**src/rtl/dac_sample_pacer_if.sv**
```systemverilog
// Sample-in and DAC-out handshake bundle for dac_sample_pacer.
// The pacer side uses the master modport; the ADC receiver and DAC transmitter side uses the slave modport.
interface dac_sample_pacer_if;
    logic [15:0] sample_in;
    logic        sample_valid;
    logic        dac_busy;
    logic [23:0] dac_data;
    logic        dac_send;

    modport master (
        input  sample_in,
        input  sample_valid,
        input  dac_busy,
        output dac_data,
        output dac_send
    );

    modport slave (
        output sample_in,
        output sample_valid,
        output dac_busy,
        input  dac_data,
        input  dac_send
    );
endinterface

```
**src/rtl/dac_sample_pacer.sv**
```systemverilog
// Buffers ADC samples in a 4-deep FIFO and releases one command-prefixed DAC word per fixed send slot.
// Reports sticky overflow, underrun and late-slot status.
module dac_sample_pacer #(
    parameter int unsigned SEND_INTERVAL = 3624,
    parameter logic [7:0]  CHANNEL_CMD   = 8'b00110001
) (
    input  logic                clock,
    input  logic                rstn,
    dac_sample_pacer_if.master  bus,
    input  logic                clear_flags,
    output logic [2:0]          fifo_level,
    output logic                overflow,
    output logic                underrun,
    output logic                late
);
    localparam int unsigned CNT_W       = (SEND_INTERVAL > 1) ? $clog2(SEND_INTERVAL) : 1;
    localparam int unsigned DEPTH       = 4;
    localparam int unsigned PTR_W       = 2;
    localparam int unsigned LVL_W       = 3;
    localparam int unsigned DATA_W      = 16;
    localparam int unsigned WORD_W      = 24;
    localparam int unsigned ACK_W       = 2;
    localparam int unsigned ACK_TIMEOUT = 4;
    localparam logic [CNT_W-1:0] CNT_LAST = CNT_W'(SEND_INTERVAL - 1);

    typedef enum logic [2:0] {IDLE, LOAD, SEND, ACK, DONE} state_e;

    state_e             state_q, state_d;
    logic [CNT_W-1:0]   cnt_q, cnt_d;
    logic [ACK_W-1:0]   ack_cnt_q, ack_cnt_d;
    logic [DATA_W-1:0]  mem_q [DEPTH];
    logic [PTR_W-1:0]   wr_ptr_q, wr_ptr_d, rd_ptr_q, rd_ptr_d;
    logic [LVL_W-1:0]   level_q, level_d;
    logic [WORD_W-1:0]  dac_data_q, dac_data_d;
    logic               dac_send_q, dac_send_d;
    logic               overflow_q, overflow_d, underrun_q, underrun_d, late_q, late_d;
    logic               tick_c, pop_c, load_empty_c, accept_c, drop_c, full_c;

    // Free-running slot counter, independent of the FSM.
    always_comb begin
        tick_c = (cnt_q == CNT_LAST);
        cnt_d  = tick_c ? '0 : cnt_q + CNT_W'(1);
    end

    always_comb begin
        state_d      = state_q;
        ack_cnt_d    = ack_cnt_q;
        dac_data_d   = dac_data_q;
        dac_send_d   = 1'b0;
        pop_c        = 1'b0;
        load_empty_c = 1'b0;
        unique case (state_q)
            IDLE: if (tick_c) state_d = LOAD;
            LOAD: begin
                if (level_q != '0) begin
                    pop_c      = 1'b1;
                    dac_data_d = {CHANNEL_CMD, mem_q[rd_ptr_q]};
                end else begin
                    load_empty_c = 1'b1;
                end
                dac_send_d = 1'b1;
                state_d    = SEND;
            end
            SEND: begin
                ack_cnt_d = '0;
                state_d   = ACK;
            end
            ACK: begin
                if (bus.dac_busy) begin
                    state_d = DONE;
                end else if (ack_cnt_q == ACK_W'(ACK_TIMEOUT - 1)) begin
                    state_d = IDLE;
                end else begin
                    ack_cnt_d = ack_cnt_q + ACK_W'(1);
                end
            end
            DONE: if (!bus.dac_busy) state_d = IDLE;
            default: state_d = IDLE;
        endcase
    end

    // FIFO bookkeeping: a pop in the same cycle frees the slot for a push into a full FIFO.
    always_comb begin
        full_c   = (level_q == LVL_W'(DEPTH));
        accept_c = bus.sample_valid && (!full_c || pop_c);
        drop_c   = bus.sample_valid && full_c && !pop_c;
        wr_ptr_d = accept_c ? wr_ptr_q + PTR_W'(1) : wr_ptr_q;
        rd_ptr_d = pop_c    ? rd_ptr_q + PTR_W'(1) : rd_ptr_q;
        level_d  = level_q;
        if (accept_c && !pop_c)      level_d = level_q + LVL_W'(1);
        else if (!accept_c && pop_c) level_d = level_q - LVL_W'(1);
    end

    // Sticky flags: a set event wins over a simultaneous clear.
    always_comb begin
        overflow_d = drop_c ? 1'b1 : (clear_flags ? 1'b0 : overflow_q);
        underrun_d = load_empty_c ? 1'b1 : (clear_flags ? 1'b0 : underrun_q);
        late_d     = (tick_c && state_q != IDLE) ? 1'b1 : (clear_flags ? 1'b0 : late_q);
    end

    always_ff @(posedge clock) begin
        if (!rstn) begin
            state_q    <= IDLE;
            cnt_q      <= '0;
            ack_cnt_q  <= '0;
            wr_ptr_q   <= '0;
            rd_ptr_q   <= '0;
            level_q    <= '0;
            dac_data_q <= '0;
            dac_send_q <= 1'b0;
            overflow_q <= 1'b0;
            underrun_q <= 1'b0;
            late_q     <= 1'b0;
        end else begin
            state_q    <= state_d;
            cnt_q      <= cnt_d;
            ack_cnt_q  <= ack_cnt_d;
            wr_ptr_q   <= wr_ptr_d;
            rd_ptr_q   <= rd_ptr_d;
            level_q    <= level_d;
            dac_data_q <= dac_data_d;
            dac_send_q <= dac_send_d;
            overflow_q <= overflow_d;
            underrun_q <= underrun_d;
            late_q     <= late_d;
        end
    end

    // Storage needs no reset; the pointers define what is valid.
    always_ff @(posedge clock) begin
        if (accept_c) mem_q[wr_ptr_q] <= bus.sample_in;
    end

    assign bus.dac_data = dac_data_q;
    assign bus.dac_send = dac_send_q;
    assign fifo_level   = level_q;
    assign overflow     = overflow_q;
    assign underrun     = underrun_q;
    assign late         = late_q;
endmodule

```
**src/flat_wrapper.sv**
```systemverilog
// flat-port wrapper written by rule: the top's interface ports become plain ports
module dac_sample_pacer_flat 
#(
    parameter int unsigned SEND_INTERVAL = 3624,
    parameter logic [7:0]  CHANNEL_CMD   = 8'b00110001
)
  (clock, rstn, clear_flags, fifo_level, overflow, underrun, late, bus_sample_in, bus_sample_valid, bus_dac_busy, bus_dac_data, bus_dac_send);
  dac_sample_pacer_if bus_i ();
  input  logic clock;
  input  logic rstn;
  input  logic clear_flags;
  output logic [2:0] fifo_level;
  output logic overflow;
  output logic underrun;
  output logic late;
  input wire logic [$bits(bus_i.sample_in)-1:0] bus_sample_in;
  input wire logic [$bits(bus_i.sample_valid)-1:0] bus_sample_valid;
  input wire logic [$bits(bus_i.dac_busy)-1:0] bus_dac_busy;
  output wire logic [$bits(bus_i.dac_data)-1:0] bus_dac_data;
  output wire logic [$bits(bus_i.dac_send)-1:0] bus_dac_send;
  assign bus_i.sample_in = bus_sample_in;
  assign bus_i.sample_valid = bus_sample_valid;
  assign bus_i.dac_busy = bus_dac_busy;
  assign bus_dac_data = bus_i.dac_data;
  assign bus_dac_send = bus_i.dac_send;
  dac_sample_pacer #(.SEND_INTERVAL(SEND_INTERVAL), .CHANNEL_CMD(CHANNEL_CMD)) u_core (.clock(clock), .rstn(rstn), .bus(bus_i), .clear_flags(clear_flags), .fifo_level(fifo_level), .overflow(overflow), .underrun(underrun), .late(late));
endmodule
```
**config.mk**
```make
export PLATFORM = asap7
export DESIGN_NAME = dac_sample_pacer_flat
export DESIGN_NICKNAME = d
export VERILOG_FILES = /design/src/rtl/dac_sample_pacer_if.sv /design/src/rtl/dac_sample_pacer.sv /design/src/flat_wrapper.sv
export SDC_FILE = /design/constraint.sdc
export NUM_CORES = 1
export LEC_CHECK = 0
export BUFFER_PORTS_ARGS = -buffer_cell BUFx3_ASAP7_75t_R
export CORE_AREA = 1 1 15.5 15.7
export CORNER = BC
export DETAILED_ROUTE_END_ITERATION = 10
export DIE_AREA = 0 0 16.5 16.7
export PLACE_DENSITY_LB_ADDON = 0.1
export SLEW_MARGIN = 20
export SYNTH_ARGS = -nofsm -noshare
export SYNTH_HDL_FRONTEND = slang
export SYNTH_SLANG_ARGS = --single-unit
export TNS_END_PERCENT = 5
```
**constraint.sdc**
```tcl
# times in ps, capacitances in fF
create_clock -name clock -period 200 [get_ports clock]
set_input_delay 40 -clock clock [delete_from_list [all_inputs] [get_ports clock]]
set_output_delay 40 -clock clock [all_outputs]
set_load 5 [all_outputs]
```
# Word-level counts from Yosys, hierarchy flattened
# Memories as Yosys holds them, arrays and structs flattened. A register that Yosys moved wholly into a read port is not among the register bits.
# Index checks and enable logic that the tools add are counted.
[totals]
reg_bits = 45
latch_bits = 0
ram_bits = 64
romBits = 0
input_bits = 21
n_memories = 1
[memory_table]
columns = ["name", "words", "word_bits", "rd", "rd_clocked_by_memory_dff", "wr", "line_no", "source"]
rows = [
  ["u_core.mem_q", 4, 16, 1, 1, 1, "dac_sample_pacer.sv:31", "logic [DATA_W-1:0] mem_q [DEPTH];"],
]
[classes]
n_addsub = 6
mul = 0
div_mod_pow = 0
n_lt_le_gt_ge = 0
n_eq_ne = 12
n_shift = 0
muxes = 21
bitwise_logic = 1
n_reduce_logical = 23
[op_table]
columns = ["operator", "count"]
rows = [
  ["3-bit 2-to-1 mux", 6],
  ["3-bit one-hot mux with 5 select lines", 1],
  ["12-bit by 1-bit adder with 12-bit output (second input constant)", 1],
  ["12-bit equality test (second input constant)", 1],
  ["1-bit 2-to-1 mux", 11],
  ["2-bit nonzero test", 5],
  ["2-bit by 1-bit adder with 2-bit output (second input constant)", 3],
  ["3-bit by 2-bit equality test with 1-bit output (second input constant)", 2],
  ["3-bit equality test (second input constant)", 2],
  ["1-bit logical AND", 6],
  ["2-bit inequality test (second input constant)", 3],
  ["3-bit AND reduction", 2],
  ["3-bit nonzero test", 2],
  ["1-bit logical NOT", 4],
  ["2-bit 2-to-1 mux", 2],
  ["2-bit one-hot mux with 2 select lines", 1],
  ["3-bit by 1-bit adder with 3-bit output (second input constant)", 1],
  ["3-bit by 1-bit equality test with 1-bit output (second input constant)", 1],
  ["3-bit logical NOT", 1],
  ["3-bit by 2-bit inequality test with 1-bit output (second input constant)", 1],
  ["3-bit by 1-bit subtractor with 3-bit output (second input constant)", 1],
  ["2-bit equality test (second input constant)", 1],
  ["2-bit by 1-bit inequality test with 1-bit output (second input constant)", 1],
  ["2-bit AND reduction", 1],
  ["other kinds (3)", 3],
]

# Depth between registers and ports, before layout
# Gate-level depths: netlist of the first run.
[depth]
word_depth = 9
depth_mapped = 7
mapped_depth_nobuf = 4

# Worst setup path before layout of the first run
# No wires, ideal clock.
[synth_path]
kind = "reg2reg"
startpoint = "register u_core.cnt_q[3]"
endpoint = "register u_core.cnt_q[10]"
setup_time_ps = 15.0
arrival_time_ps = 175.9
required_ps = 185.0
setup_slack_ps = 9.1
stages_incl_launch_ff = 5
path_buffers = 0
period_less_slack_ps = 190.9
path_cell_list = "DFFHQNx1 > OR5x1 > OR5x1 > XOR2x2 > AND2x2"
[synth_via]
elab_chain_len = 2
elab_cells_between_ends = 3
cone_classes = "1 x add/sub; 1 x eq/ne; 1 x reduce/logical"
[synth_lines]
columns = ["item", "line_no", "source"]
rows = [
  ["start: declaration", "dac_sample_pacer.sv:29", "logic [CNT_W-1:0] cnt_q, cnt_d;"],
  ["start signal: assignment", "dac_sample_pacer.sv:116", "cnt_q <= cnt_d;"],
  ["branches (longest 2 deep; another with 12-bit by 1-bit adder with 12-bit output)", "n/a", ""],
]
# Parallel ways; which one is timed is not known.
# A chain may end at the register's enable or synchronous reset.

# Worst setup path in the final report of the first run
[layout_path]
startpoint = "register u_core.level_q[1], in the netlist u_core.fifo_level[1]"
endpoint = "output fifo_level[1]"
[layout_rtl]
columns = ["item", "line_no", "source"]
rows = [
  ["start: declaration", "dac_sample_pacer.sv:33", "logic [LVL_W-1:0] level_q, level_d;"],
  ["start signal: assignment", "dac_sample_pacer.sv:120", "level_q <= level_d;"],
  ["end: declaration", "flat_wrapper.sv:12", "output logic [2:0] fifo_level;"],
]
# No word-level cell between the ends.

==> reports/metrics.yaml, run 1 <==
run_status:
  status: "complete, no violations"
synth:
  syn_inst: 608
  synthArstFlopShare_pct: 0
  yosysMostFrequentCell: "DFFHQNx1"
  yosysSeqAreaShare_pct: 42.0
  yosys-top-cells-area: "DFFHQNx1 42%, OA21x2 9.7%, OR4x1 9.3%"
  ys_ff_latch: 109
  netlist.area_leader.share_pct: 42.0
  ys_warn_count: 1
  avgSynthCellArea_um2: 0.125
  synth_ff_type: "DFFHQNx1"
  yosysTopAreaCell: "DFFHQNx1"
  netlist_area_um2: 75.7
  synthTopCellsByCount: "109 x DFFHQNx1, 97 x INVx1, 72 x OA21x2"
  yosysUniqueCellTypes: 32
place:
  io_buffer_count: 46
  dp_cells: 739
  post_dp_cell_area_um2: 81.2
  routabilityCongestion: 0.544
  hpwl_mm: 1.02
cells_and_area:
  final_util_pct: 39.4
  drive_gt1_share_pct: 33.6
  fin_cells: 754
  fin_area_um2: 83.0
  final_nets: 663
  fill_cells: 1068
  num_antenna_cells: 0
  area_delta_synth_final_pct: 9.69
clock_tree:
  clkTransAtPathRegs_ps: 22
  cts_root_buf: "BUFx4"
  htreeDepth: 3
  cts.repair.resized: 0
  cts_setup_buffers: 0
  cts_num_sinks: 109
  cts_made_buffers: 9
  cts_tree: "built"
  cts_buffer_depth: 2
  cts_hold_buf: 0
  clock_latency_ps: 50
sta:
  period_share_pct: 94.7
  layout_min_cycle_time_ps: 189
  worstMarginPinSlew_ps: 80.5
  rsz0062_at_grt: "no"
  relSlewSlack_pct: 74.8
  max_freq_mhz: 5280
  skew_ps: 3.53
  tns_ps: 0
  setup_viol: 0
  drv_slew: 0
  finalHoldViolCount: 0
detailed_routing:
  m2Wirelength_um: 739
  routed_via_density: 7.01
  drc: 0
  antenna_left: 0
  wirelength_mm: 1.58
  dr_wl_m3_um: 696
  routedWlPerCell_um: 2.09
  drt_iter0_markers: 119
  wl_m4_um: 114
  drt-pass1-iter-count: 4
  vias: 5288
grt:
  grt_pass1_vias: 4684
  grt_max_degree: 43
  grt_pass1_wl_mm: 2.43
  grt_remaining_overflow: 0
  gr-usage-all-layers_pct: 6.97
worst_setup_path:
  critPathRequiredTime_ps: 160
  endpoint: "fifo_level[1]"
  path_class: "flop to output pin"
  end_kind: "output pin"
  critPathMaxFanout: 6
  r2r-start: "u_core.state_q[1]"
  rrSetupSlack_ps: 17
  reg2reg_to: "u_core.rd_ptr_q[0]"
  reg2regPathDepth: 6
  cp_data_arrival_time_ps: 149
  startpoint: "u_core.fifo_level[1]"
  startpoint_type: "flop"
job:
  cap_violations: 0
floorplanning:
  start_util_pct: 35.9
  die_w_um: 16.5
  ios: 52
  rows: 54
  core_area_um2: 211
  dieArea_um2: 276
  die_h_um: 16.7
power_and_ir_drop:
  max-vdd-ir-drop_mv: 5.86
  p_per_area_nw_per_um2: 24800
  p_total_w: 0.00206
  power_leakage_nw: 51.5
min_path:
  hold_path_class: "primary input to flop"
metal layers:
layer  share of wire [%]  vias to the layer above  GRT usage, %
M4                   7.2                       29          2.30
M1                     -                     2135             -
M6                     0                        0             0
M5                   1.8                        0          1.48
M2                    47                     2887          18.1
M7                     0                        -             0
M3                    44                      237          12.4
final cells by class:
cell class                 instances  area (um^2)  share of cell area [%]
multi-input combinational        350         35.4                    42.6
sequential                       109         31.8                    38.3
timing repair buffer              69         6.33                    7.62
inverter                          98         4.30                    5.18
tap                              108         3.15                    3.79
clock buffer                      14         1.78                    2.14
tie                                5        0.219                   0.263
clock inverter                     1        0.117                   0.140
worst max-delay path, stage by stage, from the launching register on:
cell and delay, ps:
DFFHQNx1 50, INVx1 26, BUFx3 23
cells in the final DEF, fill, tap and decap left out, types with 2 or more instances in the layout:
| cell type | count |
|---|---|
| OAI21x1 | 6 |
| AOI211x1 | 3 |
| XOR2x2 | 3 |
| OR5x1 | 3 |
| OR2x2 | 4 |
| AO21x1 | 20 |
| TIELOx1 | 5 |
| NAND2x1 | 56 |
| AND2x2 | 7 |
| NOR2x1 | 11 |
| BUFx6f | 5 |
| BUFx4f | 3 |
| BUFx3 | 64 |
| BUFx4 | 9 |
| AND4x1 | 2 |
| AND4x2 | 4 |
| AND3x1 | 25 |
| OA211x2 | 36 |
| OR3x1 | 20 |
| OR4x1 | 69 |
| DFFHQNx1 | 108 |
| OA21x2 | 72 |
| INVx1 | 97 |
how the worst min path moves through the flow:
stage / startpoint / endpoint / slack [ps] / cells past startpoint
final: clear_flags / u_core.overflow / 6 / 3
after global routing: clear_flags / u_core.overflow / 2 / 3
after CTS: bus_dac_busy / u_core.state_q[2] / 3 / 3
after detailed placement: u_core.bus.dac_data[16] / u_core.bus.dac_data[16] / 37 / 1
after global placement: u_core.bus.dac_data[16] / u_core.bus.dac_data[16] / 37 / 1
after floorplan: u_core.bus.dac_data[16] / u_core.bus.dac_data[16] / 35 / 1
logic make-up after synthesis:
family,Yosys count,synth area share (%)
flops,109,42.0
simple gates,203,25.3
buf+inv,148,11.3
other cells,1,0.0578
compound gates,143,20.6
xor+xnor,4,0.847
metrics by stage:
stage	setup WS, ps	hold slack [ps]
6_report	10.6	6.18
2_1_floorplan	9.08	35.2
3_3_place_gp	17.8	36.6
3_5_place_dp	16.4	36.6
5_1_grt	3.47	2.35
4_1_cts	8.98	3.33
sequential cells by signal, indices dropped and copies added, names as in the netlist, 2 cells and up:
name,count
u_core.mem_q,64
u_core.fifo_level,3
u_core.bus.dac_data,17
u_core.state_q,3
u_core.wr_ptr_q,2
u_core.rd_ptr_q,2
u_core.ack_cnt_q,2
u_core.cnt_q,12
report_power, final:
group,switching (W),total (W),internal [W],leakage [nW]
Combinational,0.000187,0.000422,0.000235,33.0
Clock,0.000274,0.000496,0.000222,1.54
Sequential,0.0000770,0.00114,0.00107,16.9
Total,0.000538,0.00206,0.00152,51.5
No activity file was read; power rests on OpenSTA's default activity.
==> run 2: changes to the inputs <==
Settings changed: CAP_MARGIN set to 30, CORE_AREA 1 1 15.5 15.7 to 1 1 12.8 18.9, DIE_AREA 0 0 16.5 16.7 to 0 0 13.8 19.9, RECOVER_POWER set to 100.
==> reports/metrics.yaml, run 2 (synthesized netlist as in run 1, its figures left out) <==
run_status:
  status: "complete, no violations"
power_and_ir_drop:
  p_total_w: 0.00211  # +2.2%
  p_per_area_nw_per_um2: 25100  # +1.1%
  power_leakage_nw: 51.0  # -0.94%
  max-vdd-ir-drop_mv: 4.98  # -15%
grt:
  gr-usage-all-layers_pct: 7.28  # +0.31 points
  grt_remaining_overflow: 0  # unchanged
  grt_pass1_vias: 4990  # +6.5%
  grt_max_degree: 43  # unchanged
  grt_pass1_wl_mm: 2.53  # +4.5%
cells_and_area:
  mostFrequentLayoutCell: "DFFHQNx1"
  num_antenna_cells: 0  # unchanged
  fin_cells: 783  # +3.8%
  fin_area_um2: 83.9  # +1.1%
  regMostFlops: "u_core.mem_q"
  fill_cells: 1104  # +3.4%
  drive_gt1_share_pct: 34.1  # +0.51 points
  area_delta_synth_final_pct: 10.8
  largest_reg_flops: 64  # unchanged
  final_cell_mix: "108 x DFFHQNx1, 97 x INVx1, 72 x OA21x2"
  final_nets: 667  # +0.60%
worst_setup_path:
  cp_top_family: "compound AO/OA/AOI/OAI gates"
  path_class: "flop to flop"
  critPathMaxFanout: 17  # +11
  rrSetupSlack_ps: 7  # -11 ps
  worstPathCellList: "NAND2x1 -> AO211x2 -> AND4x2 -> BUFx2 -> OA21x2"
  critPathRequiredTime_ps: 243  # +83 ps
  cp_data_arrival_time_ps: 236  # +86 ps
  startpoint_type: "flop"
  startpoint: "u_core.fifo_level[1]"
  cp_num_buf_inv: 1  # -1
  r2r-start: "u_core.fifo_level[1]"
  cp_slowest_cell: "DFFHQNx1"
  slowest_delay_ps: 50  # about the same
  end_kind: "flop"
clock_tree:
  cts_buffer_depth: 2  # unchanged
  cts_hold_buf: 0  # unchanged
  cts_num_sinks: 109  # unchanged
  clock_latency_ps: 51  # about the same
  cts.repair.resized: 0  # unchanged
  htreeDepth: 3  # unchanged
  clkTransAtPathRegs_ps: 23  # about the same
  cts_setup_buffers: 0  # unchanged
  cts_made_buffers: 9  # unchanged
  cts_tree: "built"
  cts_root_buf: "BUFx4"
place:
  dp_cells: 767  # +3.8%
  hpwl_mm: 1.03  # +0.85%
  routabilityCongestion: 0.516  # -5.2%
  post_dp_cell_area_um2: 82.3  # +1.4%
  io_buffer_count: 46  # unchanged
min_path:
  hold_start: "clear_flags"
  hold_path_class: "primary input to flop"
floorplanning:
  rows: 66  # +22%
  core_area_um2: 210  # -0.58%
  start_util_pct: 36.1  # +0.21 points
  dieArea_um2: 275  # -0.34%
  die_h_um: 19.9  # +19%
  ios: 52  # unchanged
  die_w_um: 13.8  # -16%
detailed_routing:
  vias: 5377  # +1.7%
  antenna_left: 0  # unchanged
  routedWlPerCell_um: 2.04  # -2.7%
  drt_iter0_markers: 112  # -5.9%
  drc: 0  # unchanged
  drt-pass1-iter-count: 4  # unchanged
  wirelength_mm: 1.60  # +1.1%
  routed_via_density: 6.87  # -2.1%
sta:
  fin_hold_ws_ps: 5.05  # -1.13 ps
  rsz0062_at_grt: "no"
  period_share_pct: 96.5  # +1.8 points
  relSlewSlack_pct: 74.0  # -0.80 points
  worstMarginPinSlew_ps: 83.1  # +2.54 ps
  skew_ps: 3.53  # -0.000160 ps
  finalHoldViolCount: 0  # unchanged
  max_freq_mhz: 5180  # -1.9%
  layout_min_cycle_time_ps: 193  # +3.65 ps
  setup_viol: 0  # unchanged
  drv_slew: 0  # unchanged
  tns_ps: 0  # unchanged
job:
  cap_violations: 0  # unchanged
run 2: changes by cell type in the layout (fill, tap and decap cells not counted), moves of 2 or more:
cell    change
BUFx12      +2
BUFx2      +31
BUFx3      -27
BUFx4f      -2
run 2: tightest hold or removal path, delay by kind of cell:
kind                   cells  cell delay [ps]
buffers and inverters      1               11
AND/OR/NAND/NOR            1               13
AO/OA/AOI/OAI              1                5
run 2: final timing paths:
check,to,cells after the start
worst max-delay path,u_core.mem_q[1][5],5
worst min-delay path,u_core.overflow,3
worst max register to register,u_core.mem_q[1][5],5
worst min register to register,u_core.bus.dac_data[16],1
run 2: layout make-up:
cell class | instances | area (um^2) | share of cell area (%)
Clock inverter | 1 | 0.0729 | 0.0869
Inverter | 98 | 4.30 | 5.13
Timing Repair Buffer | 73 | 6.30 | 7.51
Sequential cell | 109 | 31.8 | 37.9
Tap cell | 132 | 3.85 | 4.59
Tie cell | 5 | 0.219 | 0.261
Clock buffer | 15 | 2.08 | 2.48
Multi-Input combinational cell | 350 | 35.3 | 42.1
run 2: report_power, final:
part           internal (W)  switching, W  leakage (nW)  total (W)
Clock              0.000269      0.000274          1.82   0.000543
Sequential          0.00107     0.0000750          16.9    0.00114
Combinational      0.000237      0.000186          32.3   0.000423
Total               0.00157      0.000535          51.0    0.00211
run 2: metal layers:
metal,vias up,global-route usage (%),wire (um)
M1,2144,-,-
M2,2913,16.6,667
M3,268,14.3,759
M4,52,2.13,112
M5,0,2.50,57
M6,0,0,0
M7,-,0,0
run 2: metrics by stage:
stage	setup WS [ps]	util, %
detailed placement	18.3	39.2
CTS	7.52	40.3
floorplan	9.08	-
global route	1.77	40.0
finish	6.98	40.0
global placement	20.4	39.2
==> run 3: changes to the inputs <==
Settings changed: CORE_AREA 1 1 12.8 18.9 to 1 1 11.7 17.2, DIE_AREA 0 0 13.8 19.9 to 0 0 12.7 18.2, GPL_TIMING_DRIVEN set to 0.
==> reports/metrics.yaml, run 3 (synthesized netlist as in run 1, its figures left out) <==
sta:
  skew_ps: 4.27  # +0.741 ps
  relSlewSlack_pct: 83.7  # +9.6 points
  period_share_pct: 98.8  # +2.3 points
  finalHoldViolCount: 0  # unchanged
  worstMarginPinSlew_ps: 52.2  # -30.8 ps
  setup_viol: 0  # unchanged
  fin_hold_ws_ps: 6.81  # +1.76 ps
  rsz0062_at_grt: "yes"
  max_freq_mhz: 5060  # -2.3%
  layout_min_cycle_time_ps: 198  # +4.51 ps
  final.setup.worst_slack_ps: 2.47  # -4.51 ps
  drv_slew: 0  # unchanged
cells_and_area:
  num_antenna_cells: 0  # unchanged
  mostFrequentLayoutCell: "DFFHQNx1"
  area_delta_synth_final_pct: 12.8
  regMostFlops: "u_core.mem_q"
  final_nets: 693  # +3.9%
  largest_reg_flops: 64  # unchanged
  final_cell_mix: "107 x DFFHQNx1, 97 x INVx1, 72 x OA21x2"
  drive_gt1_share_pct: 36.8  # +2.7 points
  final_util_pct: 50.4  # +10 points
worst_setup_path:
  cp_top_family: "simple AND/OR/NAND/NOR gates"
  critPathMaxFanout: 10  # -7
  critPathRequiredTime_ps: 242  # about the same
  end_kind: "flop"
  startpoint_type: "flop"
  cp_slowest_cell: "DFFHQNx1"
  slowest_delay_ps: 41  # -9 ps
  r2r-start: "u_core.state_q[1]"
  rrSetupSlack_ps: 2  # -5 ps
  cp_data_arrival_time_ps: 240  # +4 ps
  reg2reg_to: "u_core.mem_q[1][1]"
  path_class: "flop to flop"
  crit_top_cell: "BUFx6f"
  cp_num_buf_inv: 2  # +1
  reg2regPathDepth: 6  # +1
  worstPathCellList: "BUFx6f -> AND2x4 -> AO211x2 -> AND4x2 -> BUFx6f -> OA21x2"
place:
  hpwl_mm: 1.25  # +22%
  io_buffer_count: 46  # unchanged
  preCtsSetupSlack_ps: -7.78  # -26.1 ps
  routabilityCongestion: 0.570  # +10%
detailed_routing:
  antenna_left: 0  # unchanged
  drt-pass1-iter-count: 4  # unchanged
  drc: 0  # unchanged
  drt_iter0_markers: 112  # unchanged
  routed_via_density: 6.86  # -0.12%
  wirelength_mm: 1.70  # +6.6%
  vias: 5446  # +1.3%
  m2Wirelength_um: 651  # -2.4%
  dr_wl_m3_um: 872  # +15%
  routedWlPerCell_um: 2.14  # +5.2%
  wl_m4_um: 101  # -9.8%
clock_tree:
  clock_latency_ps: 52  # about the same
  cts_buffer_depth: 2  # unchanged
  cts_made_buffers: 9  # unchanged
  htreeDepth: 3  # unchanged
  cts_tree: "built"
  clkTransAtPathRegs_ps: 22  # about the same
  cts_hold_buf: 0  # unchanged
  cts_root_buf: "BUFx4"
  cts_num_sinks: 109  # unchanged
min_path:
  hold_start: "bus_dac_busy"
  holdPathEnd: "u_core.state_q[2]"
  hold_path_depth: 3  # unchanged
  hold_path_class: "primary input to flop"
grt:
  grt_pass1_wl_mm: 2.64  # +4.2%
  grt_remaining_overflow: 0  # unchanged
  grt_pass1_vias: 5243  # +5.1%
  gr-usage-all-layers_pct: 9.02  # +1.7 points
  grt_max_degree: 17  # -60%
floorplanning:
  core_area_um2: 169  # -19%
  die_w_um: 12.7  # -8.0%
  rows: 59  # -11%
  dieArea_um2: 231  # -16%
  start_util_pct: 44.7  # +8.6 points
  die_h_um: 18.2  # -8.5%
  ios: 52  # unchanged
power_and_ir_drop:
  p_per_area_nw_per_um2: 24300  # -3.1%
  p_total_w: 0.00208  # -1.3%
  power_leakage_nw: 52.8  # +3.5%
  max-vdd-ir-drop_mv: 8.25  # +66%
job:
  cap_violations: 0  # unchanged
run_status:
  status: "complete, no violations"
-- run 3: cell count changes in the layout (fill, tap and decap cells not counted), sizes merged --
cell	before	now
BUF	88	112
INV	99	100
-- run 3: stage by stage --
stage,std cells,setup TNS (ps),cell area [um^2]
after global routing,794,-15.0,85.4
after floorplan,612,0,75.9
after global placement,776,-161,83.4
after detailed placement,776,-189,83.4
final,794,0,85.4
after CTS,792,0,85.4
-- run 3: how the worst max path moves through the flow --
| stage | from | end | depth (start not counted) |
|---|---|---|---|
| 3_5_place_dp | u_core.state_q[2] | u_core.mem_q[0][7] | 5 |
| 2_1_floorplan | u_core.cnt_q[3] | u_core.cnt_q[10] | 4 |
| 6_report | u_core.state_q[1] | u_core.mem_q[1][1] | 6 |
| 3_3_place_gp | u_core.state_q[2] | u_core.mem_q[0][8] | 5 |
| 4_1_cts | u_core.state_q[1] | u_core.mem_q[0][7] | 6 |
| 5_1_grt | u_core.state_q[1] | u_core.wr_ptr_q[1] | 6 |
-- run 3: report_power, final --
part	switching, W	internal (W)	leakage [nW]
Combinational	0.000188	0.000242	34.2
Sequential	0.0000783	0.00107	17.0
Clock	0.000273	0.000232	1.60
-- run 3: per-layer routing --
layer,track usage [%],share of wire [%],up-vias
M1,-,-,2195
M2,19.0,38,2962
M3,19.5,51,239
M4,1.69,5.9,50
M5,3.50,4.5,0
M6,0,0,0
M7,0,0,-
-- run 3: area by class of cell --
cell class,count,area (um^2)
clock inverter,2,0.146
buffer,50,4.37
multi-input combinational,350,35.4
sequential,109,31.8
inverter,98,4.32
timing repair buffer,49,3.98
tap,118,3.44
tie,5,0.219
fill,952,84.0
clock buffer,13,1.78
-- run 3: timing repair --
| action | CTS | global route |
|---|---|---|
| pin swaps | 0 | 1 |
| setup endpoints to repair | 34 | 40 |
| endpoints found under the hold margin | 0 | 0 |
| setup buffers | 1 | 2 |
| resized for setup | 4 | 5 |
-- run 3: worst register-to-register path: stages, from the launching register on --
cell and delay (ps):
DFFHQNx1 41, BUFx6f 17, AND2x4 20, AO211x2 31
AND4x2 40, BUFx6f 22, OA21x2 19
